[src/rtl/fft_stage_sequencer.sv]
// Radix-2 FFT stage sequencer: walks butterflies stage by stage, issues
// operand/twiddle addresses to the butterfly core, counts completions and
// flips the ping-pong bank between stages.
module fft_stage_sequencer #(
   parameter int FFT_N = 10,
   localparam int SW = (FFT_N < 2) ? 1 : $clog2(FFT_N)
) (
   input  logic               clk,
   input  logic               reset,
   input  logic               start,
   input  logic               hold,
   input  logic               bt_oact,
   output logic               iact,
   output logic [1:0]         ictrl,
   output logic [FFT_N-2:0]   bfly_idx,
   output logic [FFT_N-1:0]   rd_addr_a,
   output logic [FFT_N-1:0]   rd_addr_b,
   output logic [FFT_N-2:0]   twiddle_addr,
   output logic [SW-1:0]      stage,
   output logic               bank,
   output logic               busy,
   output logic               done,
   output logic               err
);

   localparam int JW = FFT_N - 1;
   localparam int CW = FFT_N;
   localparam logic [JW-1:0]    J_LAST = '1;
   localparam logic [JW-1:0]    J_ONE  = JW'(1);
   localparam logic [SW-1:0]    S_LAST = SW'(FFT_N - 1);
   localparam logic [SW-1:0]    S_ONE  = SW'(1);
   localparam logic [CW-1:0]    C_ONE  = CW'(1);
   localparam logic [CW-1:0]    C_HALF = C_ONE << (FFT_N - 1);
   localparam logic [FFT_N-1:0] A_ONE  = FFT_N'(1);

   typedef enum logic [1:0] {IDLE, ISSUE, DRAIN, DONE} state_t;

   state_t           state_q, state_d;
   logic [JW-1:0]    j_q, j_d;
   logic [SW-1:0]    s_q, s_d;
   logic             bank_q, bank_d;
   logic [CW-1:0]    cnt_q, cnt_d;
   logic             err_q, err_d;
   logic             iact_q, iact_d;
   logic [1:0]       ictrl_q, ictrl_d;
   logic [JW-1:0]    idx_q, idx_d;
   logic [FFT_N-1:0] addr_a_q, addr_a_d;
   logic [FFT_N-1:0] addr_b_q, addr_b_d;
   logic [JW-1:0]    tw_q, tw_d;

   logic             cnt_full, cnt_reach, stage_last;
   logic [CW-1:0]    cnt_sat;
   logic [JW-1:0]    mask_j, pos, hi;
   logic [FFT_N-1:0] h, addr_a_n;
   logic [SW-1:0]    tw_sh;

   // Completion count including this cycle's pulse, saturating at N/2.
   assign cnt_full   = (cnt_q == C_HALF);
   assign cnt_sat    = (bt_oact && !cnt_full) ? cnt_q + C_ONE : cnt_q;
   assign cnt_reach  = (cnt_sat == C_HALF);
   assign stage_last = (s_q == S_LAST);

   // Operand A inserts a zero bit at position s of j; mask_j wraps to all-ones
   // on the final stage because J_ONE << s overflows to zero.
   assign mask_j   = (J_ONE << s_q) - J_ONE;
   assign pos      = j_q & mask_j;
   assign hi       = j_q & ~mask_j;
   assign addr_a_n = {hi, 1'b0} | {1'b0, pos};
   assign h        = A_ONE << s_q;
   assign tw_sh    = S_LAST - s_q;

   // State and datapath registers with synchronous active-low reset.
   always_ff @(posedge clk) begin
      if (!reset) begin
         state_q  <= IDLE;
         j_q      <= '0;
         s_q      <= '0;
         bank_q   <= 1'b0;
         cnt_q    <= '0;
         err_q    <= 1'b0;
         iact_q   <= 1'b0;
         ictrl_q  <= '0;
         idx_q    <= '0;
         addr_a_q <= '0;
         addr_b_q <= '0;
         tw_q     <= '0;
      end else begin
         state_q  <= state_d;
         j_q      <= j_d;
         s_q      <= s_d;
         bank_q   <= bank_d;
         cnt_q    <= cnt_d;
         err_q    <= err_d;
         iact_q   <= iact_d;
         ictrl_q  <= ictrl_d;
         idx_q    <= idx_d;
         addr_a_q <= addr_a_d;
         addr_b_q <= addr_b_d;
         tw_q     <= tw_d;
      end
   end

   // Next-state selection for the issue/drain sequencing.
   always_comb begin
      state_d = state_q;
      case (state_q)
         IDLE:    if (start) state_d = ISSUE;
         ISSUE:   if (!hold && (j_q == J_LAST)) state_d = DRAIN;
         DRAIN:   if (cnt_reach) state_d = stage_last ? DONE : ISSUE;
         DONE:    state_d = IDLE;
         default: state_d = IDLE;
      endcase
   end

   // Per-state outputs, butterfly issue, completion counting and error capture.
   always_comb begin
      j_d      = j_q;
      s_d      = s_q;
      bank_d   = bank_q;
      cnt_d    = cnt_q;
      err_d    = err_q;
      iact_d   = 1'b0;
      ictrl_d  = ictrl_q;
      idx_d    = idx_q;
      addr_a_d = addr_a_q;
      addr_b_d = addr_b_q;
      tw_d     = tw_q;
      busy     = 1'b0;
      done     = 1'b0;
      case (state_q)
         IDLE: begin
            if (bt_oact) err_d = 1'b1;
            if (start) begin
               j_d    = '0;
               s_d    = '0;
               bank_d = 1'b0;
               cnt_d  = '0;
            end
         end
         ISSUE: begin
            busy  = 1'b1;
            cnt_d = cnt_sat;
            if (bt_oact && cnt_full) err_d = 1'b1;
            if (!hold) begin
               iact_d   = 1'b1;
               ictrl_d  = {stage_last, (j_q == '0)};
               idx_d    = j_q;
               addr_a_d = addr_a_n;
               addr_b_d = addr_a_n + h;
               tw_d     = pos << tw_sh;
               j_d      = j_q + J_ONE;
            end
         end
         DRAIN: begin
            busy  = 1'b1;
            cnt_d = cnt_sat;
            if (bt_oact && cnt_full) err_d = 1'b1;
            if (cnt_reach && !stage_last) begin
               s_d    = s_q + S_ONE;
               bank_d = ~bank_q;
               cnt_d  = '0;
            end
         end
         DONE: begin
            done = 1'b1;
            if (bt_oact) err_d = 1'b1;
         end
         default: ;
      endcase
   end

   assign iact         = iact_q;
   assign ictrl        = ictrl_q;
   assign bfly_idx     = idx_q;
   assign rd_addr_a    = addr_a_q;
   assign rd_addr_b    = addr_b_q;
   assign twiddle_addr = tw_q;
   assign stage        = s_q;
   assign bank         = bank_q;
   assign err          = err_q;

endmodule

[config.mk]
export PLATFORM = asap7
export DESIGN_NAME = fft_stage_sequencer
export DESIGN_NICKNAME = d
export VERILOG_FILES = /design/src/rtl/fft_stage_sequencer.sv
export SDC_FILE = /design/constraint.sdc
export NUM_CORES = 1
export LEC_CHECK = 0
export ABC_CLOCK_PERIOD_IN_PS = 350
export BUFFER_PORTS_ARGS = -buffer_cell BUFx2_ASAP7_75t_R
export CORE_MARGIN = 2
export CORE_UTILIZATION = 59
export CORNER = TC
export DETAILED_ROUTE_END_ITERATION = 6
export GPL_ROUTABILITY_DRIVEN = 0
export PLACE_DENSITY = 0.81
export SETUP_SLACK_MARGIN = 5.0
export SKIP_LAST_GASP = 1
export SLEW_MARGIN = 15
export SYNTH_ARGS = -nofsm -noshare
export SYNTH_HDL_FRONTEND = slang
export SYNTH_SLANG_ARGS = --single-unit
[constraint.sdc]
# times in ps, capacitances in fF
create_clock -name clk -period 350 [get_ports clk]
set_input_delay 70 -clock clk [delete_from_list [all_inputs] [get_ports clk]]
set_output_delay 70 -clock clk [all_outputs]
set_load 1 [all_outputs]
==> results of run 1 <==
## cell type report
class / instances / area (um^2)
Tap cell: 70 / 2.04
Fill cell: 511 / 28.3
Clock inverter: 5 / 0.423
Timing Repair Buffer: 78 / 6.05
Clock buffer: 11 / 0.933
Sequential cell: 68 / 19.9
Inverter: 68 / 2.99
Multi-Input combinational cell: 290 / 29.8
## registers in the layout (all words and copies together) (netlist names)
signal,cells
bfly_idx,9
state_q,2
bank,1
stage,4
rd_addr_a,10
cnt_q,10
ictrl,2
err,1
twiddle_addr,9
iact,1
j_q,9
rd_addr_b,10
## synthesized netlist by cell type, types with 13 or more instances
| cell type | count | share of area |
|---|---|---|
| DFFHQNx1 | 68 | 0.36 |
| INVx1 | 68 | 0.054 |
| OA211x2 | 42 | 0.089 |
| BUFx2 | 33 | 0.044 |
| NAND2x1 | 32 | 0.051 |
| AO21x1 | 30 | 0.048 |
| AND2x2 | 29 | 0.046 |
| AND3x1 | 25 | 0.040 |
| OA21x2 | 19 | 0.035 |
| OR3x1 | 16 | 0.025 |
| NOR2x1 | 15 | 0.024 |
| AO32x1 | 13 | 0.028 |
## kinds of logic (layout without fill, tap and decap cells)
group / after synthesis / in the layout / synth area share
compound gates: 138 / 138 / 0.281
xor+xnor: 7 / 7 / 0.0204
buf+inv: 102 / 162 / 0.100
flops: 68 / 68 / 0.360
simple gates: 145 / 145 / 0.239
## how the worst max path moves through the flow
stage                          start         end  slack [ps]  cells past startpoint
after CTS                 state_q[1]        busy           9                      5
after floorplan             cnt_q[2]  state_q[0]          17                      7
after detailed placement    cnt_q[4]    cnt_q[3]          11                      6
after global placement      cnt_q[4]  state_q[0]          17                      6
final                       cnt_q[4]    stage[3]          13                      6
after global routing        stage[2]    stage[2]           5                      3
## worst reg2reg max path: stages, from the launching register on
cell and delay, ps:
DFFHQNx1 59, OR4x1 53, OR4x2 56, OA21x2 27, OR5x2 73, OR3x1 37
AO32x1 30
## power breakdown
part / internal, mW / leakage [nW] / switching (mW)
sequential: 0.244 / 15.1 / 0.00702
clock: 0.0476 / 1.48 / 0.0877
combinational: 0.0354 / 46.2 / 0.0387
total: 0.327 / 62.8 / 0.133
## stage by stage
step                hold WS [ps]  utilization  power (mW)  setup WS (ps)  cells
floorplan                   60.1            -       0.317           17.0    460
finish                      45.2        0.687       0.460           13.1    590
CTS                         43.5        0.685       0.460           9.01    588
global route                40.6        0.687       0.474           5.12    590
detailed placement          63.4        0.669       0.335           11.0    572
global placement            63.6        0.669       0.334           16.6    572
## routing by layer
layer,vias up,global-route usage,wire (um)
M7,-,0,0
M6,0,0,0
M5,0,0.0199,39
M4,52,0.0291,146
M3,324,0.151,569
M2,2292,0.177,428
M1,1697,-,-
## what timing repair did
action | in CTS | in global routing
hold endpoints to repair | 0 | 0
setup buffers | 0 | 2
resized for setup | 2 | 2
cloned | 0 | 0
setup endpoints to repair | 1 | 5
hold buffers | 0 | 0
==> results.ini, run 1 <==
[outcome]
outcome=finished, final reports clean

[sta]
setup_viol=0
finalHoldViolations=0
slew_violations=0
fin_crit_sh=0.963
finalCriticalPeriod_ps=337
fmax_ghz=2.97
relSlewSlack=0.605
worstMarginPinSlew_ps=126
rsz0062_at_grt=false
clock_skew_ps=6.08
fin_setup_tns_ps=0

[clock_tree]
cts_buffers=9
cts_tree=built
cts_max_level=3
clkTransAtPathRegs_ps=37
clock_path_buffers=2
clock-sinks=68
cts-root-buf=BUFx2
clock_latency_ps=65

[setup_path]
worst_setup_path_start_kind=flip-flop
worstPathRequired_ps=413
r2r-start=cnt_q[4]
reg2reg_depth=6
end_kind=flip-flop
reg2reg_slack_ps=13
path_buf_inv=0
cp_max_fo=10
critical-path-max-stage-delay_ps=73
path_delay_family=simple AND/OR/NAND/NOR gates
cp.arrival_ps=400
critPathSlowestCell=OR5x2
r2r-end=stage[3]
worstPathCellList=OR4x1 -> OR4x2 -> OA21x2 -> OR5x2 -> OR3x1 -> AO32x1
crit_type=reg -> reg

[synthesis]
ys.flop_type=DFFHQNx1
syn_inst=460
syn_area_per_cell_um2=0.120
ys_seq_area_frac=0.360
async_reset_ff_frac=0
ys_types=29
ys_warn_count=1
ys_ff_latch=68
syn_area_um2=55.1
synthesis.nets=465

[floorplanning]
rows=35
dieArea_um2=187
fp.dieH_um=13.7
die_w_um=13.7
start_util=0.610
coreArea_um2=90.3
ioPinCount=54

[route]
wirelength_mm=1.18
drtAntennaViolNets=0
wl_per_cell_um=2.01
via_count=4365
drc_errors=0
via_per_inst=7.40
drtIter0Drc=158
dr.pass1.iters=5

[worst_hold_path]
hold_class=in -> reg
min_to=ictrl[0]
whs_path_depth=4
worst_hold_startpoint=hold

[grt]
grt_pass1_vias=3858
grt_max_degree=37
track_usage=0.0774
grt.overflow.total=0
grt_first_pass_wirelength_mm=1.89

[layout]
final_layout_size_suffix_gt1_frac=0.398
final_common_cell=INVx1
n_antenna_cell=0
layout_common_cells=INVx1, DFFHQNx1, BUFx2
nNetsFinal=520
area_growth_pct=12.6
final_area_um2=62.1

[placed_design]
place_area_um2=60.5
io_buffers=53
hpwl_um=911

[run]
maxCapViolCount=0

[power]
power.density_nw_per_um2=7420
p_leak_nw=62.8
ir_drop_mv=2.69

No activity file was read; power rests on OpenSTA's default activity.
==> run 2: changes to the inputs <==
--- a/config.mk
+++ b/config.mk
@@ -12,7 +12,7 @@
 export CORNER = TC
 export DETAILED_ROUTE_END_ITERATION = 6
 export GPL_ROUTABILITY_DRIVEN = 0
-export PLACE_DENSITY = 0.81
+export PLACE_DENSITY = 0.86
 export SETUP_SLACK_MARGIN = 5.0
 export SKIP_LAST_GASP = 1
 export SLEW_MARGIN = 15
==> run 2 against run 1 <==
Net effect: wire length rose by 1.4%; total power fell by 0.67%; register-to-register slack barely moved; non-clock buffer count rose by 2; combinational power rose by 3%; fmax fell by 0.30%; core utilization rose by 0.065 points.
==> results.ini, run 2 (same netlist as run 1, synthesis figures left out) <==
[outcome]
outcome=finished, final reports clean  ; unchanged

[power]
power.density_nw_per_um2=7360  ; was 7420 nW/um^2
p_leak_nw=62.8  ; about the same
p_comb_frac=0.167  ; was 0.161
p_clk_frac=0.284  ; was 0.294
p_seq_frac=0.549  ; was 0.545
total_power_uw=457  ; was 460 uW
p_sw_uw=125  ; was 133 uW
p_sw_frac=0.272  ; was 0.290
ir_drop_mv=2.98  ; was 2.69 mV
p_int_uw=333  ; was 327 uW

[layout]
regArea_um2=19.9  ; about the same
nNetsFinal=522  ; was 520
layout_common_cells=INVx1, DFFHQNx1, BUFx2  ; unchanged
nFillCells=493  ; was 511
multi_input_area_um2=29.8  ; unchanged
final_layout_size_suffix_gt1_frac=0.398  ; unchanged
utilization=0.688  ; was 0.687
final_common_cell=INVx1  ; unchanged
area_growth_pct=12.7  ; was 12.6%
n_antenna_cell=0  ; unchanged
final_area_um2=62.1  ; about the same

[clock_tree]
cts_hold_buf=0  ; unchanged
cts-root-buf=BUFx2  ; unchanged
clock_path_buffers=2  ; unchanged
cts_max_level=3  ; unchanged
clkTransAtPathRegs_ps=32  ; was 37 ps
clock-sinks=68  ; unchanged
cts_tree=built  ; unchanged
clock_latency_ps=65  ; about the same
cts_buffers=9  ; unchanged

[grt]
grt_pass1_vias=4017  ; was 3858
grt_max_degree=30  ; was 37
track_usage=0.0778  ; was 0.0774
grt.overflow.total=0  ; unchanged
grt_first_pass_wirelength_mm=1.91  ; was 1.89 mm

[floorplanning]
ioPinCount=54  ; unchanged
dieArea_um2=187  ; unchanged
start_util=0.610  ; unchanged
rows=35  ; unchanged
die_w_um=13.7  ; unchanged
coreArea_um2=90.3  ; unchanged
fp.dieH_um=13.7  ; unchanged

[worst_hold_path]
whs_path_depth=2  ; was 4
hold_class=in -> reg  ; unchanged
worst_hold_startpoint=reset  ; was hold
min_to=j_q[8]  ; was ictrl[0]

[setup_path]
crit_type=reg -> out  ; was reg -> reg
worst_setup_path_start_kind=flip-flop  ; unchanged
cp.arrival_ps=268  ; was 400 ps
r2r-start=cnt_q[4]  ; unchanged
worstPathRequired_ps=280  ; was 413 ps
reg2reg_depth=6  ; unchanged
end_kind=output pin  ; was flip-flop
reg2reg_slack_ps=12  ; was 13 ps
cp_max_fo=8  ; was 10
r2r-end=state_q[1]  ; was stage[3]

[sta]
relSlewSlack=0.655  ; was 0.605
worstMarginPinSlew_ps=110  ; was 126 ps
fmax_ghz=2.96  ; was 2.97 GHz
rsz0062_at_grt=true  ; was false
setup_viol=0  ; unchanged
finalHoldViolations=0  ; unchanged
slew_violations=0  ; unchanged
fin_ws_ps=12.1  ; was 13.1 ps
whs_ps=46.6  ; was 45.2 ps
finalCriticalPeriod_ps=338  ; was 337 ps
clock_skew_ps=5.67  ; was 6.08 ps
fin_crit_sh=0.966  ; was 0.963

[route]
wl_m4_um=123  ; was 146 um
dr.pass1.iters=4  ; was 5
wl_per_cell_um=2.03  ; was 2.01 um
via_per_inst=7.42  ; was 7.40
drtIter0Drc=184  ; was 158
wirelength_mm=1.20  ; was 1.18 mm
wl_m2_um=429  ; was 428 um
dr_wl_m3_um=611  ; was 569 um
via_count=4378  ; was 4365
drtAntennaViolNets=0  ; unchanged
drc_errors=0  ; unchanged

[run]
maxCapViolCount=0  ; unchanged

[placed_design]
place_area_um2=60.6  ; was 60.5 um^2
io_buffers=53  ; unchanged
hpwl_um=922  ; was 911 um
place_ws_ps=10.1  ; was 11.0 ps

-- run 2: changes by cell type in the layout (fill, tap and decap cells not counted), moves of 2 or more --
| cell | previous run | this run |
|---|---|---|
| BUFx3 | 25 | 27 |
| BUFx4f | 0 | 2 |
| INVx5 | 2 | 0 |
| INVx3 | 3 | 1 |
-- run 2: per-stage QoR --
stage	setup TNS, ps	cells
floorplan	0	460
global placement	0	573
detailed placement	0	573
CTS	0	587
global route	-2.34	590
finish	0	590
-- run 2: final cells by class --
class,count,share of cell area
inverters,68,0.0479
flip-flops and latches,68,0.320
well taps,70,0.0329
multi-input cells,290,0.479
clock buffers,13,0.0188
clock inverters,1,0.00117
repair buffers,80,0.100
-- run 2: worst max-delay path, cell delays in order (launching register included) --
cell and delay [ps]:
DFFHQNx2 82, INVx1 30, NAND2x1 27, AND2x2 33, INVx1 12, BUFx2 20
-- run 2: worst max path at each step --
stage	depth (start not counted)	start	slack (ps)	to
2_1_floorplan	7	cnt_q[2]	17	state_q[0]
3_3_place_gp	6	cnt_q[4]	16	state_q[0]
3_5_place_dp	6	cnt_q[4]	10	cnt_q[1]
4_1_cts	6	cnt_q[4]	6	state_q[0]
5_1_grt	5	state_q[1]	-2	busy
6_report	5	state_q[1]	12	busy
-- run 2: repair_timing --
item / in CTS / in global routing
gates resized for setup: 2 / 2
endpoints found under the setup margin: 1 / 11
setup buffers: 0 / 3
-- run 2: layer usage --
layer / up-vias / track usage / part of all wire
M1: 1699 / - / -
M2: 2323 / 0.169 / 0.36
M3: 308 / 0.163 / 0.51
M4: 48 / 0.0241 / 0.10
M5: 0 / 0.0196 / 0.030
M6: 0 / 0 / 0
M7: - / 0 / 0
-- run 2: power groups by stage --
| stage | logic, mW | registers [mW] | clock network [mW] |
|---|---|---|---|
| 6_report | 0.0761 | 0.251 | 0.130 |
| 5_1_grt | 0.0803 | 0.252 | 0.138 |
| 4_1_cts | 0.0744 | 0.252 | 0.130 |
| 3_5_place_dp | 0.0742 | 0.262 | 0 |
| 3_3_place_gp | 0.0733 | 0.261 | 0 |
| 2_1_floorplan | 0.0590 | 0.258 | 0 |
==> run 3: changes to the inputs <==
--- a/config.mk
+++ b/config.mk
@@ -10,9 +10,10 @@
 export CORE_MARGIN = 2
 export CORE_UTILIZATION = 59
 export CORNER = TC
+export CTS_BUF_LIST = BUFx4_ASAP7_75t_R BUFx8_ASAP7_75t_R BUFx16f_ASAP7_75t_R
 export DETAILED_ROUTE_END_ITERATION = 6
 export GPL_ROUTABILITY_DRIVEN = 0
-export PLACE_DENSITY = 0.86
+export PLACE_DENSITY = 0.82
 export SETUP_SLACK_MARGIN = 5.0
 export SKIP_LAST_GASP = 1
 export SLEW_MARGIN = 15
==> run 3 against run 2 <==
Net effect: final area up 0.77%; total power up 12%; highest routed layer unchanged; non-clock buffer count down 4; cell count down 0.34%.
==> results.ini, run 3 (same netlist as run 1, synthesis figures left out) <==
[placed_design]
io_buffers=53  ; unchanged
place_ws_ps=8.16  ; was 10.1 ps
place_area_um2=60.5  ; was 60.6 um^2
hpwl_um=929  ; was 922 um

[sta]
setup_viol=0  ; unchanged
fin_ws_ps=11.1  ; was 12.1 ps
fin_setup_tns_ps=0  ; unchanged
rsz0062_at_grt=true  ; unchanged
finalCriticalPeriod_ps=339  ; was 338 ps
relSlewSlack=0.686  ; was 0.655
slew_violations=0  ; unchanged
fin_crit_sh=0.968  ; was 0.966
clock_skew_ps=4.48  ; was 5.67 ps
finalHoldViolations=0  ; unchanged
fmax_ghz=2.95  ; was 2.96 GHz
worstMarginPinSlew_ps=100  ; was 110 ps

[outcome]
outcome=finished, final reports clean  ; unchanged

[power]
power.density_nw_per_um2=8200  ; was 7360 nW/um^2
ir_drop_mv=3.35  ; was 2.98 mV
p_leak_nw=63.7  ; was 62.8 nW

[clock_tree]
cts_hold_buf=0  ; unchanged
clkTransAtPathRegs_ps=25  ; was 32 ps
clock-sinks=68  ; unchanged
postCtsSetupRepairBufs=0  ; unchanged
cts_max_level=3  ; unchanged
cts_buffers=9  ; unchanged
cts_tree=built  ; unchanged
clock_path_buffers=2  ; unchanged
cts_resized=1  ; was 2
cts-root-buf=BUFx4  ; was BUFx2
clock_latency_ps=64  ; was 65 ps

[floorplanning]
fp.dieH_um=13.7  ; unchanged
die_w_um=13.7  ; unchanged
ioPinCount=54  ; unchanged
start_util=0.610  ; unchanged
coreArea_um2=90.3  ; unchanged
rows=35  ; unchanged
dieArea_um2=187  ; unchanged

[run]
maxCapViolCount=0  ; unchanged

[route]
wl_per_cell_um=2.03  ; about the same
drtAntennaViolNets=0  ; unchanged
drtIter0Drc=125  ; was 184
wirelength_mm=1.19  ; was 1.20 mm
dr.pass1.iters=4  ; unchanged
via_per_inst=7.38  ; was 7.42
drc_errors=0  ; unchanged
via_count=4339  ; was 4378

[setup_path]
reg2reg_depth=6  ; unchanged
cp.arrival_ps=269  ; was 268 ps
r2r-end=state_q[1]  ; unchanged
crit_path_start=state_q[0]  ; was state_q[1]
r2r-start=cnt_q[4]  ; unchanged
reg2reg_slack_ps=18  ; was 12 ps
end_kind=output pin  ; unchanged
cp_max_fo=8  ; unchanged
crit_type=reg -> out  ; unchanged
worstPathRequired_ps=280  ; about the same
crit_end=busy  ; unchanged
worst_setup_path_start_kind=flip-flop  ; unchanged

[worst_hold_path]
whs_path_depth=4  ; was 2
hold_class=in -> reg  ; unchanged

[grt]
track_usage=0.0772  ; was 0.0778
grt_pass1_vias=3824  ; was 4017
grt_max_degree=31  ; was 30
grt.overflow.total=0  ; unchanged
grt_first_pass_wirelength_mm=1.87  ; was 1.91 mm

[layout]
multi_input_area_um2=29.8  ; unchanged
final_common_cell=INVx1  ; unchanged
final_area_um2=62.6  ; was 62.1 um^2
n_antenna_cell=0  ; unchanged
regArea_um2=19.9  ; about the same
area_growth_pct=13.6  ; was 12.7%
nNetsFinal=518  ; was 522
layout_common_cells=INVx1, DFFHQNx1, BUFx2  ; unchanged
final_layout_size_suffix_gt1_frac=0.394  ; was 0.398
utilization=0.693  ; was 0.688
nFillCells=501  ; was 493

-- run 3: cell types whose count changed in the layout (fill, tap and decap cells not counted), moves of 2 or more --
cell / delta
BUFx4: +9
BUFx2: -10
BUFx3: -5
BUFx16f: +2
BUFx4f: -2
INVx2: +2
-- run 3: final cells by class --
cell class              count  area share
well taps                  70      0.0326
clock inverters             4     0.00466
inverters                  68      0.0475
multi-input cells         290       0.475
clock buffers              12      0.0277
flip-flops and latches     68       0.317
repair buffers             76      0.0948
-- run 3: power by group --
group	internal, mW	total (mW)	leakage (nW)	switching (mW)
sequential	0.245	0.251	15.1	0.00651
clock	0.0984	0.188	2.64	0.0891
combinational	0.0354	0.0743	46.0	0.0389
-- run 3: critical path: stages, from the launching register on --
cell	delay, ps
DFFHQNx2	79
INVx1	21
BUFx3	24
NAND2x1	17
AND2x2	32
INVx1	12
BUFx2	20
-- run 3: how the worst min path moves through the flow --
stage | start | to | slack (ps)
2_1_floorplan | rd_addr_a[9] | rd_addr_a[9] | 60
3_3_place_gp | rd_addr_a[9] | rd_addr_a[9] | 63
3_5_place_dp | rd_addr_a[9] | rd_addr_a[9] | 62
4_1_cts | hold | ictrl[0] | 52
5_1_grt | hold | ictrl[0] | 51
6_report | hold | ictrl[0] | 52
-- run 3: per-stage QoR --
stage | hold WS [ps] | std cells | power [mW]
2_1_floorplan | 60.1 | 460 | 0.317
3_3_place_gp | 62.7 | 572 | 0.335
3_5_place_dp | 62.1 | 572 | 0.335
4_1_cts | 51.6 | 588 | 0.513
5_1_grt | 51.2 | 588 | 0.525
6_report | 52.3 | 588 | 0.513
-- run 3: routing by layer --
layer	wire (um)	global-route usage	up-vias
M1	-	-	1693
M2	443	0.165	2335
M3	608	0.162	257
M4	97	0.0224	54
M5	42	0.0230	0
M6	0	0	0
M7	0	0	-
